### config.mk
export PLATFORM = ihp-sg13g2
export DESIGN_NAME = lif_membrane_flat
export DESIGN_NICKNAME = d
export VERILOG_FILES = /design/src/rtl/lif_membrane_pkg.sv /design/src/rtl/lif_membrane_if.sv /design/src/rtl/lif_refractory_counter.sv /design/src/rtl/lif_membrane.sv /design/src/flat_wrapper.sv
export SDC_FILE = /design/constraint.sdc
export NUM_CORES = 1
export LEC_CHECK = 0
export BUFFER_PORTS_ARGS = -buffer_cell sg13g2_buf_2
export CAP_MARGIN = 20
export CORE_ASPECT_RATIO = 1.25
export CORE_MARGIN = 17
export CORE_UTILIZATION = 55
export CTS_CLUSTER_SIZE = 8
export DETAILED_ROUTE_END_ITERATION = 10
export GPL_TIMING_DRIVEN = 0
export PLACE_DENSITY = 0.77
export SYNTH_ARGS = -nofsm -noshare
export SYNTH_HDL_FRONTEND = slang
export SYNTH_SLANG_ARGS = --single-unit
export TNS_END_PERCENT = 50
### constraint.sdc
create_clock -name clk -period 7.4 [get_ports clk]
set_input_delay 0.74 -clock clk [delete_from_list [all_inputs] [get_ports clk]]
set_output_delay 0.74 -clock clk [all_outputs]
set_load 0.005 [all_outputs]
### src/rtl/lif_membrane_pkg.sv
// Shared definitions for the LIF membrane stage: default widths common with the
// upstream adder tree and the two-state FSM encoding.
package lif_membrane_pkg;

    // Default widths shared with the weighted-input adder tree.
    localparam int LIF_N_STAGE   = 5;
    localparam int LIF_U_W       = 8;
    localparam int LIF_SHIFT_W   = 3;
    localparam int LIF_REFRACT_W = 4;

    // FSM encoding, kept as plain constants for compatibility with older flows.
    typedef logic [0:0] lif_state_t;
    localparam lif_state_t LIF_ST_INTEGRATE  = 1'b0;
    localparam lif_state_t LIF_ST_REFRACTORY = 1'b1;

endpackage

### src/rtl/lif_membrane_if.sv
// Bus between the adder tree / configuration side (master) and the membrane
// stage (slave): tree sum with its valid, live neuron parameters, and the
// registered spike / membrane / refractory outputs.
interface lif_membrane_if #(
    parameter int N_STAGE   = 5,
    parameter int U_W       = 8,
    parameter int SHIFT_W   = 3,
    parameter int REFRACT_W = 4
);
    logic [N_STAGE+1:0]   sum_in;
    logic                 sum_valid;
    logic [U_W-1:0]       threshold;
    logic [SHIFT_W-1:0]   leak_shift;
    logic [REFRACT_W-1:0] refract_cycles;
    logic                 spike;
    logic [U_W-1:0]       membrane;
    logic                 refractory;

    modport master (
        output sum_in, sum_valid, threshold, leak_shift, refract_cycles,
        input  spike, membrane, refractory
    );

    modport slave (
        input  sum_in, sum_valid, threshold, leak_shift, refract_cycles,
        output spike, membrane, refractory
    );
endinterface

### src/rtl/lif_refractory_counter.sv
// Refractory down-counter. Load takes priority over decrement; done flags the
// terminal count of 1 so the owner can leave the refractory state on that edge.
module lif_refractory_counter #(
    parameter int W = 4
) (
    input  logic         clk,
    input  logic         reset,
    input  logic         i_load,
    input  logic [W-1:0] i_load_val,
    input  logic         i_dec,
    output logic         o_done
);
    logic [W-1:0] r_count;

    // Load on fire, otherwise count down toward zero while decrementing.
    always_ff @(posedge clk) begin
        if (reset) begin
            r_count <= '0;
        end else if (i_load) begin
            r_count <= i_load_val;
        end else if (i_dec && (r_count != '0)) begin
            r_count <= r_count - W'(1);
        end
    end

    assign o_done = (r_count == W'(1));

endmodule

### src/rtl/lif_membrane.sv
// Leaky integrate-and-fire membrane stage.
// Optional build macro: LIF_SUBTRACT_RESET_EN keeps the residual (t - threshold)
// on fire instead of clearing the membrane.
//
//   state       | meaning
//   ------------+-----------------------------------------------------------
//   INTEGRATE   | leak + add + saturate + compare on every valid sample
//   REFRACTORY  | inputs ignored, membrane held, counter runs to terminal
module lif_membrane
    import lif_membrane_pkg::*;
#(
    parameter int N_STAGE   = LIF_N_STAGE,
    parameter int U_W       = LIF_U_W,
    parameter int SHIFT_W   = LIF_SHIFT_W,
    parameter int REFRACT_W = LIF_REFRACT_W
) (
    input  logic          clk,
    input  logic          reset,
    lif_membrane_if.slave bus
);
    localparam int SUM_W = N_STAGE + 2;

    logic [U_W-1:0] r_u;
    logic           r_spike;
    lif_state_t     r_state;

    logic [U_W-1:0] w_leak;
    logic [U_W:0]   w_t_wide;
    logic [U_W-1:0] w_t;
    logic [U_W-1:0] w_u_fire;
    logic           w_integrate;
    logic           w_fire;
    logic           w_load;
    logic           w_dec;
    logic           w_done;

    // Leak, add and saturate. The extra MSB catches overflow; u - leak never
    // underflows because leak is u shifted right.
    always_comb begin
        w_leak   = (bus.leak_shift != '0) ? (r_u >> bus.leak_shift) : '0;
        w_t_wide = {1'b0, r_u} - {1'b0, w_leak}
                 + {{(U_W + 1 - SUM_W){1'b0}}, bus.sum_in};
        w_t      = w_t_wide[U_W] ? {U_W{1'b1}} : w_t_wide[U_W-1:0];
    end

    // Fire decision and the membrane value left behind after a spike.
    always_comb begin
        w_integrate = (r_state == LIF_ST_INTEGRATE) && bus.sum_valid;
        w_fire      = w_integrate && (w_t >= bus.threshold);
        w_load      = w_fire && (bus.refract_cycles != '0);
        w_dec       = (r_state == LIF_ST_REFRACTORY);
`ifdef LIF_SUBTRACT_RESET_EN
        w_u_fire    = w_t - bus.threshold;
`else
        w_u_fire    = '0;
`endif
    end

    lif_refractory_counter #(
        .W (REFRACT_W)
    ) u_refract_cnt (
        .clk        (clk),
        .reset      (reset),
        .i_load     (w_load),
        .i_load_val (bus.refract_cycles),
        .i_dec      (w_dec),
        .o_done     (w_done)
    );

    // FSM: enter refractory only when a fire carries a non-zero period, leave
    // on the counter's terminal count.
    always_ff @(posedge clk) begin
        if (reset) begin
            r_state <= LIF_ST_INTEGRATE;
        end else begin
            case (r_state)
                LIF_ST_INTEGRATE:  if (w_load) r_state <= LIF_ST_REFRACTORY;
                LIF_ST_REFRACTORY: if (w_done) r_state <= LIF_ST_INTEGRATE;
                default:           r_state <= LIF_ST_INTEGRATE;
            endcase
        end
    end

    // Membrane and spike registers; membrane only moves on accepted samples.
    always_ff @(posedge clk) begin
        if (reset) begin
            r_u     <= '0;
            r_spike <= 1'b0;
        end else begin
            r_spike <= w_fire;
            if (w_fire) begin
                r_u <= w_u_fire;
            end else if (w_integrate) begin
                r_u <= w_t;
            end
        end
    end

    assign bus.spike      = r_spike;
    assign bus.membrane   = r_u;
    assign bus.refractory = (r_state == LIF_ST_REFRACTORY);

endmodule
### src/flat_wrapper.sv
// flat-port wrapper written by rule: the top's interface ports become plain ports
module lif_membrane_flat import lif_membrane_pkg::*;
#(
    parameter int N_STAGE   = LIF_N_STAGE,
    parameter int U_W       = LIF_U_W,
    parameter int SHIFT_W   = LIF_SHIFT_W,
    parameter int REFRACT_W = LIF_REFRACT_W
)
  (clk, reset, bus_sum_in, bus_sum_valid, bus_threshold, bus_leak_shift, bus_refract_cycles, bus_spike, bus_membrane, bus_refractory);
  lif_membrane_if #(.N_STAGE(N_STAGE), .U_W(U_W), .SHIFT_W(SHIFT_W), .REFRACT_W(REFRACT_W)) bus_i ();
  input  logic clk;
  input  logic reset;
  input wire logic [$bits(bus_i.sum_in)-1:0] bus_sum_in;
  input wire logic [$bits(bus_i.sum_valid)-1:0] bus_sum_valid;
  input wire logic [$bits(bus_i.threshold)-1:0] bus_threshold;
  input wire logic [$bits(bus_i.leak_shift)-1:0] bus_leak_shift;
  input wire logic [$bits(bus_i.refract_cycles)-1:0] bus_refract_cycles;
  output wire logic [$bits(bus_i.spike)-1:0] bus_spike;
  output wire logic [$bits(bus_i.membrane)-1:0] bus_membrane;
  output wire logic [$bits(bus_i.refractory)-1:0] bus_refractory;
  assign bus_i.sum_in = bus_sum_in;
  assign bus_i.sum_valid = bus_sum_valid;
  assign bus_i.threshold = bus_threshold;
  assign bus_i.leak_shift = bus_leak_shift;
  assign bus_i.refract_cycles = bus_refract_cycles;
  assign bus_spike = bus_i.spike;
  assign bus_membrane = bus_i.membrane;
  assign bus_refractory = bus_i.refractory;
  lif_membrane #(.N_STAGE(N_STAGE), .U_W(U_W), .SHIFT_W(SHIFT_W), .REFRACT_W(REFRACT_W)) u_core (.clk(clk), .reset(reset), .bus(bus_i));
endmodule
==> impl_summary.log, run 1 <==
INFO  metric die_x = 107 µm
INFO  metric dr_total_vias = ~2300
INFO  metric tritoncts = done
INFO  metric rsz0062_at_grt = false
INFO  metric clock-skew-final = approximately 0.84 ps
INFO  metric route.detailed.wl_per_inst = 20.2 µm
INFO  metric taps = 0
INFO  metric post-cts-setup-buffer-count = 0
INFO  metric setup_violations = 0
INFO  metric floorplan.initialDensity = a little under 60%
INFO  metric insertion_delay_of_the_later_clocked_pin_in_the_worst_skew_pair = 170 ps
INFO  metric critPathRequiredTime = 7460 ps
INFO  metric power.density_cell_area = 160 mW/mm²
INFO  metric post_synth_num_cell_types = 36
INFO  metric layout.core_utilization = 65.6%
INFO  metric finalNonFillerCells = around 370
INFO  metric postCtsHoldBufs = 0
INFO  metric avgViaCountPerCell = 6.19
INFO  metric cp-start-kind = input port
INFO  metric worst_setup_hold_path_clk_slew = 50 ps
INFO  metric drt_first_pass_iters = 4
INFO  metric finalHoldViolations = 0
INFO  metric max_cap_viol_count = 0
INFO  metric area.growth.synth_to_final = 12.8%
INFO  metric sw_frac_of_total = about 47%
INFO  metric numPlacedInstances = 369
INFO  metric upper_clock_frequency_limit = 276 MHz
INFO  metric cts.htree.levels = 1
INFO  metric cts_max_path_buffers = 2
INFO  metric clock-root-buffer = buf_4
INFO  metric synth_top_area_share = 18.7%
INFO  metric drv_slew = 0
INFO  metric post_cts_resized = 0
INFO  metric critical_path.max_fanout = 8
INFO  metric grt_max_degree = 9
INFO  metric worst_ep_arrival_time = 3690 ps
INFO  metric drc_errors = 0
INFO  metric nets = 399
INFO  metric ant_nets = 0
INFO  metric rows = 23
INFO  metric design_area = 0.00414 mm²
INFO  metric timing.hold.worst.class = register to register
INFO  metric internal_power = 350 µW
INFO  metric grt_util_all_layers = 7.65%
INFO  metric number_of_max_fanout_violations_in_the_final_report = 0
INFO  metric final_setup_tns = 0 ps
INFO  metric postRouteWirelength = between 7 and 8 mm
INFO  metric totalPowerFinal = 660 µW
INFO  metric synth_warnings = 1
INFO  metric ys_seq_elements = 14
INFO  metric die_area = 0.0134 mm²
INFO  metric clock_power_share = ~4.5%
INFO  metric final.period_utilization = 49.0%
INFO  metric cts_sinks = 14
INFO  metric seq_power_share = 26.1%
INFO  metric overflow = 0
INFO  metric seq_area_frac_synth = between 10% and 20%
INFO  metric timing.slew.headroom = 78.5%
INFO  metric post_synthesis_instance_area = ~0.0037 mm²
INFO  metric post_synth_main_area_contributors = dfrbpq_1, nor2_1, a21oi_1
INFO  metric irDropWorstVdd = 2.01 mV
INFO  metric place.detailed.hpwl = 6.34 mm
INFO  metric initialDrtViolationCount = 128
INFO  metric io_pins = 35
INFO  metric switchingPower = 310 µW
INFO  metric detailed_routing_wirelength_on_metal2 = 4.27 mm
INFO  metric cts_buffers = 3
INFO  metric port_buffers = 31
INFO  metric comb_power_share = a little over two thirds
INFO  metric detailed_place.area = 0.00409 mm²
INFO  metric grt_pass1_vias = 2098
INFO  metric grt_antenna_before_repair = 0
INFO  metric period_minus_slack = 3630 ps
INFO  metric first_pass_grt_wire_length = 12.0 mm
INFO  metric core_area = 0.00630 mm²
INFO  metric fraction_of_layout_cells_with_a_size_suffix_above_1 = 12.4%
INFO  metric detailroute.wirelength.metal3 = 2.86 mm
INFO  metric detailroute.wirelength.metal4 = between 300 and 400 µm
INFO  metric netlist_instances = 318
INFO  metric status = complete, no violations
INFO  metric p_leak = 0.152 µW
INFO  metric cp-end-kind = register
INFO  metric tightestPinTransition = 540 ps
INFO  metric gp_routability_congestion = 0.510
INFO  metric setup.worst_path.class = input port to register
INFO  metric synth_largest_area_cell = dfrbpq_1
INFO  metric avgSynthCellArea = 11.5 µm²
INFO  metric num_antenna_cells = 0
INFO  metric chipHeight = 125 µm
-- stage by stage --
| stage | worst slack (ps) | hold WS (ps) |
|---|---|---|
| floorplan | 4320 | 354 |
| global placement | 3700 | 390 |
| detailed placement | 3620 | 397 |
| CTS | 3800 | 408 |
| global route | 3490 | 432 |
| finish | 3770 | 412 |
-- routing by layer --
layer	global-route usage, %	share of wire (%)	vias to the layer above
Metal1	-	-	1233
Metal2	20.9	57	1005
Metal3	10.8	38	64
Metal4	0	5.2	0
Metal5	0	0	-
-- power groups by stage --
stage | sequential (µW) | combinational, µW | clock [µW]
global placement | 173 | 449 | 0
global route | 176 | 508 | 33.2
CTS | 172 | 456 | 30.4
finish | 172 | 458 | 29.8
detailed placement | 174 | 454 | 0
floorplan | 167 | 350 | 0
-- synthesized netlist by cell type --
master    instances
nor2_1           41
a21oi_1          29
o21ai_1          29
nor3_1           25
nand2_1          23
inv_1            16
dfrbpq_1         14
xnor2_1          14
nor2b_1          13
a21o_1           10
a22oi_1          10
buf_1            10
a221oi_1          9
and2_1            9
nand3_1           9
mux2_1            7
nand2b_1          7
or2_1             6
and3_1            5
xor2_1            5
nand3b_1          4
nor4_1            3
a21oi_2           2
buf_4             2
nand4_1           2
nor4_2            2
or3_1             2
or4_1             2
and2_2            1
and4_1            1
buf_2             1
buf_8             1
nor2b_2           1
nor3_2            1
or3_2             1
tiehi             1
-- final cells by class --
cell class	count	area, µm²
Buffer	14	134
Inverter	16	87.1
Fill cell	356	2170
Tie cell	14	102
Clock buffer	3	43.5
Multi-Input combinational cell	273	2750
Timing Repair Buffer	38	332
Sequential cell	14	686
-- worst paths after layout --
kind / from / depth (start not counted) / to / slack, ps
setup / recovery: bus_leak_shift[1] / 16 / u_core.u_refract_cnt.r_count[1] / 3770
hold / removal: u_core.u_refract_cnt.r_count[0] / 2 / u_core.bus.refractory / 410
setup reg to reg: u_core.bus.membrane[6] / 15 / u_core.u_refract_cnt.r_count[1] / 4250
hold reg to reg: u_core.u_refract_cnt.r_count[0] / 2 / u_core.bus.refractory / 410
-- critical path: stages --
cell      delay, ps
buf_8            60
buf_4            90
buf_1           150
nor2b_1          90
a221oi_1        250
or3_2           190
and2_2          140
a21oi_2         150
o21ai_1         300
a21oi_1         140
a221oi_1        470
a221oi_1        180
a221oi_1        220
a22oi_1         200
nor2_1          130
mux2_1          190
-- sequential cells by signal, indices dropped and copies added, names as in the netlist --
register	cells
u_core.bus.refractory	1
u_core.bus.spike	1
u_core.u_refract_cnt.r_count	4
u_core.bus.membrane	8
-- cell usage in the layout, fill, tap and decap left out, types with 3 or more instances in the layout --
master | netlist | final
a21o_1 | 10 | 10
a21oi_1 | 29 | 29
a221oi_1 | 9 | 9
a22oi_1 | 10 | 10
and2_1 | 9 | 9
and3_1 | 5 | 5
buf_1 | 10 | 17
buf_2 | 1 | 32
buf_4 | 2 | 5
dfrbpq_1 | 14 | 14
inv_1 | 16 | 16
mux2_1 | 7 | 7
nand2_1 | 23 | 23
nand2b_1 | 7 | 7
nand3_1 | 9 | 9
nand3b_1 | 4 | 4
nor2_1 | 41 | 41
nor2b_1 | 13 | 13
nor3_1 | 25 | 25
nor4_1 | 3 | 3
o21ai_1 | 29 | 29
or2_1 | 6 | 6
tiehi | 1 | 14
xnor2_1 | 14 | 14
xor2_1 | 5 | 5
-- cells by family (layout without fill, tap and decap cells) --
kind of cell	Yosys count	after routing	synth area share (%)
flops	14	14	18.7
mux	7	7	3.47
buf+inv	30	71	6.04
xor+xnor	19	19	7.53
simple gates	158	158	38.9
compound gates	89	89	25.1
other cells	1	14	0.198
(Power assumes the default switching activity.)
==> run 2, diff against run 1 <==
==> constraint.sdc (replaced) <==
create_clock -name clk -period 3.35 [get_ports clk]
set_input_delay 0.335 -clock clk [delete_from_list [all_inputs] [get_ports clk]]
set_output_delay 0.335 -clock clk [all_outputs]
set_load 0.005 [all_outputs]
==> run 2 against run 1 <==
  * Cell count rose by 0.54%
  * Final area rose by 0.35%
  * Via count fell by 0.39%
  * Worst setup slack got worse by 3400 ps
  * Routed wire length fell by 0.13%
  * Critical path type unchanged
==> impl_summary.log, run 2 (synthesis results as in run 1) <==
INFO  metric timing.hold.worst.class = input port to register
INFO  metric drt_first_pass_iters = 4 (unchanged)
INFO  metric fillCellCount = 357 (+0.28%)
INFO  metric route.detailed.wl_per_inst = 20.1 µm (-0.67%)
INFO  metric max_cap_viol_count = 0 (unchanged)
INFO  metric place.detailed.hpwl = 6.34 mm (unchanged)
INFO  metric overflow = 0 (unchanged)
INFO  metric critPathTopFamily = compound AO/OA/AOI/OAI gates
INFO  metric flip_flop_count_of_the_largest_register_after_layout = 8 (unchanged)
INFO  metric period_minus_slack = 2940 ps
INFO  metric final_common_cell = nor2_1
INFO  metric first_pass_grt_wire_length = 12.0 mm (unchanged)
INFO  metric chipHeight = 125 µm (unchanged)
INFO  metric io_pins = 35 (unchanged)
INFO  metric critical_path_buf_inv_count = 3 (unchanged)
INFO  metric final_setup_tns = 0 ps (unchanged)
INFO  metric finalHoldViolations = 0 (unchanged)
INFO  metric tritoncts = done
INFO  metric status = complete, no violations
INFO  metric taps = 0 (unchanged)
INFO  metric drv_slew = 0 (unchanged)
INFO  metric final.period_utilization = 87.7%
INFO  metric insertion_delay_of_the_later_clocked_pin_in_the_worst_skew_pair = 170 ps (about the same)
INFO  metric tightestPinTransition = 337 ps (-202 ps)
INFO  metric post_cts_resized = 0 (unchanged)
INFO  metric avgViaCountPerCell = 6.13 (-0.92%)
INFO  metric rows = 23 (unchanged)
INFO  metric crit_path_top_delay_cell = o21ai_1
INFO  metric die_x = 107 µm (unchanged)
INFO  metric critical_path.max_fanout = 8 (unchanged)
INFO  metric port_buffers = 31 (unchanged)
INFO  metric worst_ep_arrival_time = 3000 ps (-690 ps)
INFO  metric cp-start-kind = input port
INFO  metric nets = 401 (+0.50%)
INFO  metric postRouteWirelength = 7.51 mm (-0.13%)
INFO  metric power.density_cell_area = 351 mW/mm² (+120%)
INFO  metric clock-skew-final = 0.657 ps (-0.178 ps)
INFO  metric upper_clock_frequency_limit = 340 MHz
INFO  metric number_of_max_fanout_violations_in_the_final_report = 0 (unchanged)
INFO  metric drc_errors = 0 (unchanged)
INFO  metric fraction_of_layout_cells_with_a_size_suffix_above_1 = 12.3% (-0.066 points)
INFO  metric detailroute.wirelength.metal3 = 2.85 mm (-0.18%)
INFO  metric leading_cell_types_in_the_layout_fill_and_taps_excluded = nor2_1, buf_2, a21oi_1, o21ai_1, nor3_1
INFO  metric cts_sinks = 14 (unchanged)
INFO  metric grt_max_degree = 9 (unchanged)
INFO  metric hold_path_depth = 3 (+1)
INFO  metric initialDrtViolationCount = 126 (-1.6%)
INFO  metric dr_total_vias = 2293 (-0.39%)
INFO  metric cts_buffers = 3 (unchanged)
INFO  metric num_antenna_cells = 0 (unchanged)
INFO  metric gp_routability_congestion = 0.510 (unchanged)
INFO  metric setup_violations = 0 (unchanged)
INFO  metric detailed_routing_wirelength_on_metal2 = 4.24 mm (-0.66%)
INFO  metric cp-end-kind = register
INFO  metric cpPeakStageDelay = 310 ps (-160 ps)
INFO  metric core_area = 0.00630 mm² (unchanged)
INFO  metric maxUsedRoutingLayer = Metal4
INFO  metric clock-root-buffer = buf_4
INFO  metric area.growth.synth_to_final = 13.2%
INFO  metric grt_pass1_vias = 2098 (unchanged)
INFO  metric cts.htree.levels = 1 (unchanged)
INFO  metric path_cells = buf_8, buf_4, buf_1, nor2b_1, a221oi_1, or3_2, and2_2, a21oi_2, o21ai_1, a21oi_1, nor4_1, nor2_1, a221oi_1, a22oi_1, nor2_1, mux2_1
INFO  metric timing.hold.worst.start = bus_refract_cycles[2]
INFO  metric detailed_place.area = 0.00409 mm² (unchanged)
INFO  metric timing.slew.headroom = 86.5% (+8.1 points)
INFO  metric timing.reg2reg.worst_path_depth = 15 (unchanged)
INFO  metric critical_path.reg2reg.startpoint = u_core.bus.membrane[6]
INFO  metric design_area = 0.00415 mm² (+0.35%)
INFO  metric setup.worst_path.class = input port to register
INFO  metric floorplan.initialDensity = 58.2% (unchanged)
INFO  metric critPathLaunch = bus_leak_shift[1]
INFO  metric die_area = 0.0134 mm² (unchanged)
INFO  metric worst_setup_hold_path_clk_slew = 50 ps (about the same)
INFO  metric totalPowerFinal = 1450 µW (+120%)
INFO  metric grt_antenna_before_repair = 0 (unchanged)
INFO  metric p_leak = 0.151 µW (-0.90%)
INFO  metric cts_max_path_buffers = 2 (unchanged)
INFO  metric ant_nets = 0 (unchanged)
INFO  metric critPathRequiredTime = 3410 ps (-4050 ps)
INFO  metric rsz0062_at_grt = false
INFO  metric worstSetupPathDepth = 16 (unchanged)
INFO  metric irDropWorstVdd = 4.45 mV (+120%)
INFO  metric grt_util_all_layers = 7.65% (unchanged)
INFO  metric detailroute.wirelength.metal4 = 415 µm (+5.9%)
-- run 2: tightest hold or removal path: cells and delay by family --
| kind | cells | cell delay, ps |
|---|---|---|
| AND/OR/NAND/NOR | 1 | 40 |
| buffers and inverters | 1 | 60 |
| AO/OA/AOI/OAI | 1 | 50 |
-- run 2: stage by stage --
step	hold slack, ps	utilization (%)	setup WS (ps)	instances
2_1_floorplan	354	-	679	331
3_3_place_gp	390	64.1	54.2	362
3_5_place_dp	397	64.9	-23.4	369
4_1_cts	340	65.6	154	372
5_1_grt	358	65.9	180	374
6_report	343	65.9	411	374
-- run 2: cell type report --
cell class                      instances  area [µm²]  area share, %
Inverter                               16        87.1           2.10
Timing Repair Buffer                   40         347           8.35
Clock buffer                            3        43.5           1.05
Sequential cell                        14         686           16.5
Tie cell                               14         102           2.45
Buffer                                 14         134           3.24
Multi-Input combinational cell        273        2750           66.3
-- run 2: worst paths after layout --
kind | slack, ps | endpoint
setup reg to reg | 460 | u_core.u_refract_cnt.r_count[1]
hold / removal | 340 | u_core.u_refract_cnt.r_count[2]
hold reg to reg | 410 | u_core.bus.refractory
setup / recovery | 410 | u_core.u_refract_cnt.r_count[1]
-- run 2: metal layers --
layer / track usage [%] / vias to the layer above
Metal1: - / 1236
Metal2: 20.9 / 987
Metal3: 10.8 / 70
Metal4: 0 / 0
Metal5: 0 / -
-- run 2: power by group --
part | switching (µW) | internal [µW]
clock network | 32.5 | 33.0
registers | 55.1 | 325
logic | 593 | 416
-- run 2: timing repair --
item,in CTS,in global routing
hold buffers,0,0
endpoints found under the setup margin,0,14
setup buffers,0,2
==> run 3, diff against run 2 <==
--- a/config.mk
+++ b/config.mk
@@ -9,11 +9,11 @@
 export CAP_MARGIN = 20
 export CORE_ASPECT_RATIO = 1.25
 export CORE_MARGIN = 17
-export CORE_UTILIZATION = 55
+export CORE_UTILIZATION = 54
 export CTS_CLUSTER_SIZE = 8
 export DETAILED_ROUTE_END_ITERATION = 10
 export GPL_TIMING_DRIVEN = 0
-export PLACE_DENSITY = 0.77
+export PLACE_DENSITY_LB_ADDON = 0.05
 export SYNTH_ARGS = -nofsm -noshare
 export SYNTH_HDL_FRONTEND = slang
 export SYNTH_SLANG_ARGS = --single-unit
==> constraint.sdc (replaced) <==
create_clock -name clk -period 2.45 [get_ports clk]
set_input_delay 0.245 -clock clk [delete_from_list [all_inputs] [get_ports clk]]
set_output_delay 0.245 -clock clk [all_outputs]
set_load 0.005 [all_outputs]
==> run 3 against run 2 <==
  * The run now ends with setup timing unresolved
  * First-iteration DRC count is 30% higher
  * Sequential cell count stayed put
  * Final area is 15% higher
  * Critical path depth is 4 higher
  * Global-route usage is 0.75 points higher
  * Via count is 14% higher
  * Sequential share of layout area is 2.0 points lower
  * Sequential power is 37% higher
  * Non-clock buffer count is 59 higher
  * Combinational power is 75% higher
  * Critical endpoint is now u_core.bus.membrane[2]
  * Largest power group unchanged
==> impl_summary.log, run 3 (synthesis results as in run 1) <==
INFO  metric path_common_cell = buf_1
INFO  metric chipHeight = 126 µm (+0.67%)
INFO  metric finalHoldViolations = 0 (unchanged)
INFO  metric tightestPinTransition = 260 ps (-77.3 ps)
INFO  metric critical_path.endpoint = u_core.bus.membrane[2]
INFO  metric first_pass_grt_wire_length = 13.4 mm (+12%)
INFO  metric cts.htree.levels = 1 (unchanged)
INFO  metric finalNonFillerCells = 433 (+16%)
INFO  metric avgViaCountPerCell = 6.01 (-1.9%)
INFO  metric flip_flop_count_of_the_largest_register_after_layout = 8 (unchanged)
INFO  metric detailroute.wirelength.metal3 = 3.16 mm (+11%)
INFO  metric cts_buffers = 3 (unchanged)
INFO  metric initialDrtViolationCount = 164 (+30%)
INFO  metric grt_max_degree = 9 (unchanged)
INFO  metric clock-skew-final = 8.89 ps (+8.23 ps)
INFO  metric regToRegSetupSlack = 10 ps (-450 ps)
INFO  metric drt_first_pass_iters = 4 (unchanged)
INFO  metric fillCellCount = 340 (-4.8%)
INFO  metric setup_violations = 6 (+6)
INFO  metric cts_sinks = 14 (unchanged)
INFO  metric nets = 460 (+15%)
INFO  metric final.period_utilization = 101%
INFO  metric detailed_routing_wirelength_on_metal2 = 5.02 mm (+18%)
INFO  metric fraction_of_layout_cells_with_a_size_suffix_above_1 = 19.2% (+6.9 points)
INFO  metric critPathLaunch = bus_leak_shift[0]
INFO  metric grt_antenna_before_repair = 0 (unchanged)
INFO  metric critical_path.reg2reg.startpoint = u_core.bus.membrane[4]
INFO  metric tritoncts = done
INFO  metric postRouteWirelength = 8.88 mm (+18%)
INFO  metric worst_ep_arrival_time = 2510 ps (-490 ps)
INFO  metric drv_slew = 0 (unchanged)
INFO  metric final_common_cell = buf_1
INFO  metric detailroute.wirelength.metal4 = 676 µm (+63%)
INFO  metric final_critical_path_setup_slack = -14.8 ps (-426 ps)
INFO  metric ant_nets = 0 (unchanged)
INFO  metric insertion_delay_of_the_later_clocked_pin_in_the_worst_skew_pair = 180 ps (about the same)
INFO  metric rr_endpoint = u_core.bus.membrane[2]
INFO  metric cts_max_path_buffers = 2 (unchanged)
INFO  metric dr_total_vias = 2604 (+14%)
INFO  metric violations = setup timing
INFO  metric clock-root-buffer = buf_4
INFO  metric die_area = 0.0136 mm² (+1.3%)
INFO  metric io_pins = 35 (unchanged)
INFO  metric port_buffers = 31 (unchanged)
INFO  metric critPathRequiredTime = 2500 ps (-910 ps)
INFO  metric place.detailed.hpwl = 6.67 mm (+5.2%)
INFO  metric leading_cell_types_in_the_layout_fill_and_taps_excluded = buf_1, buf_2, nor2_1, o21ai_1
INFO  metric overflow = 0 (unchanged)
INFO  metric period_minus_slack = ~2500 ps
INFO  metric cpPeakStageDelay = 150 ps (-160 ps)
INFO  metric crit_path_top_delay_cell = a221oi_1
INFO  metric rsz0062_at_grt = true
INFO  metric irDropWorstVdd = 5.91 mV (+33%)
INFO  metric core_area = 0.00634 mm² (+0.66%)
INFO  metric critical_path.max_fanout = 8 (unchanged)
INFO  metric cp-end-kind = register
INFO  metric taps = 0 (unchanged)
INFO  metric grt_util_all_layers = 8.40% (+0.75 points)
INFO  metric drc_errors = 0 (unchanged)
INFO  metric area.growth.synth_to_final = 30.5%
INFO  metric numPlacedInstances = 369 (unchanged)
INFO  metric floorplan.initialDensity = 57.8% (-0.38 points)
INFO  metric grt_pass1_vias = 2302 (+9.7%)
INFO  metric timing.hold.worst.class = input port to register
INFO  metric gp_routability_congestion = 0.490 (-4.0%)
INFO  metric timing.slew.headroom = 89.6% (+3.1 points)
INFO  metric route.detailed.wl_per_inst = 20.5 µm (+2.2%)
INFO  metric cp-start-kind = input port
INFO  metric upper_clock_frequency_limit = 406 MHz
INFO  metric num_antenna_cells = 0 (unchanged)
INFO  metric timing.reg2reg.worst_path_depth = 19 (+4)
INFO  metric p_leak = 0.120 µW (-20%)
INFO  metric number_of_max_fanout_violations_in_the_final_report = 0 (unchanged)
INFO  metric setup.worst_path.class = input port to register
INFO  metric rows = 23 (unchanged)
INFO  metric totalPowerFinal = 2370 µW (+63%)
INFO  metric maxUsedRoutingLayer = Metal5
INFO  metric status = finished, violations left
INFO  metric die_x = 108 µm (+0.63%)
INFO  metric layout.core_utilization = 75.4% (+9.6 points)
INFO  metric max_cap_viol_count = 0 (unchanged)
INFO  metric path_cells = buf_2, buf_1, buf_4, nand3b_1, and3_1, a221oi_1, or2_1, buf_1, buf_1, xnor2_1, xnor2_1, o21ai_1, a22oi_1, nor3_1, a221oi_1, buf_2, a21oi_2, a21o_1, buf_4, nor4_2
INFO  metric worst_setup_hold_path_clk_slew = 50 ps (about the same)
INFO  metric whs = 243 ps (-100 ps)
INFO  metric power.density_cell_area = 496 mW/mm² (+42%)
-- run 3: cell types whose count changed in the layout (fill, tap and decap cells not counted), moves of 2 or more --
cell      change
a21oi_1       -5
a21oi_2       +5
buf_1        +42
buf_2        +10
buf_4         +3
buf_8         +3
dfrbpq_1      -6
dfrbpq_2      +6
nand2_1       -2
nand2_2       +2
nor2_1        -4
nor2_2        +4
-- run 3: timing repair --
| item | 4_1_cts | 5_1_grt |
|---|---|---|
| gates resized for setup | 18 | 18 |
| setup buffers | 35 | 28 |
| hold buffers | 0 | 0 |
| setup endpoints to repair | 14 | 14 |
| pin swaps | 35 | 35 |
-- run 3: worst min-delay path by stage --
stage / from / endpoint / slack [ps] / cells past startpoint
after global placement: u_core.u_refract_cnt.r_count[0] / u_core.bus.refractory / 390 / 2
after CTS: bus_refract_cycles[0] / u_core.u_refract_cnt.r_count[0] / 240 / 3
after global routing: bus_refract_cycles[0] / u_core.u_refract_cnt.r_count[0] / 250 / 3
after floorplan: bus_refract_cycles[0] / u_core.u_refract_cnt.r_count[0] / 350 / 2
final: bus_refract_cycles[0] / u_core.u_refract_cnt.r_count[0] / 240 / 3
after detailed placement: u_core.bus.membrane[0] / u_core.bus.membrane[0] / 400 / 3
-- run 3: area by class of cell --
| class | count | area, µm² | share of cell area (%) |
|---|---|---|---|
| Multi-Input combinational cell | 273 | 2820 | 58.9 |
| Sequential cell | 14 | 697 | 14.6 |
| Clock buffer | 3 | 43.5 | 0.910 |
| Tie cell | 14 | 102 | 2.12 |
| Buffer | 12 | 180 | 3.75 |
| Timing Repair Buffer | 101 | 856 | 17.9 |
| Inverter | 16 | 87.1 | 1.82 |
-- run 3: routing by layer --
metal   vias up  track usage [%]
Metal5        -                0
Metal4        2           0.0690
Metal3      107             10.9
Metal2     1140             24.0
Metal1     1355                -
-- run 3: worst max-delay path, delay by kind of cell --
family / cells / cell delay, ps
AND/OR/NAND/NOR: 5 / 610
AO/OA/AOI/OAI: 6 / 720
XOR/XNOR: 2 / 240
buffers and inverters: 7 / 690
-- run 3: metrics by stage --
stage | setup WS (ps) | setup TNS (ps) | instance area [µm²]
2_1_floorplan | -124 | -987 | 3780
5_1_grt | -128 | -1520 | 4780
4_1_cts | 2.37 | 0 | 4500
6_report | -14.8 | -53.7 | 4780
3_3_place_gp | -655 | -8500 | 4070
3_5_place_dp | -752 | -9690 | 4120
-- run 3: power breakdown --
part	total (µW)	switching, µW	internal (µW)
logic	1770	954	812
registers	519	66.8	452
clock network	89.9	44.6	45.2
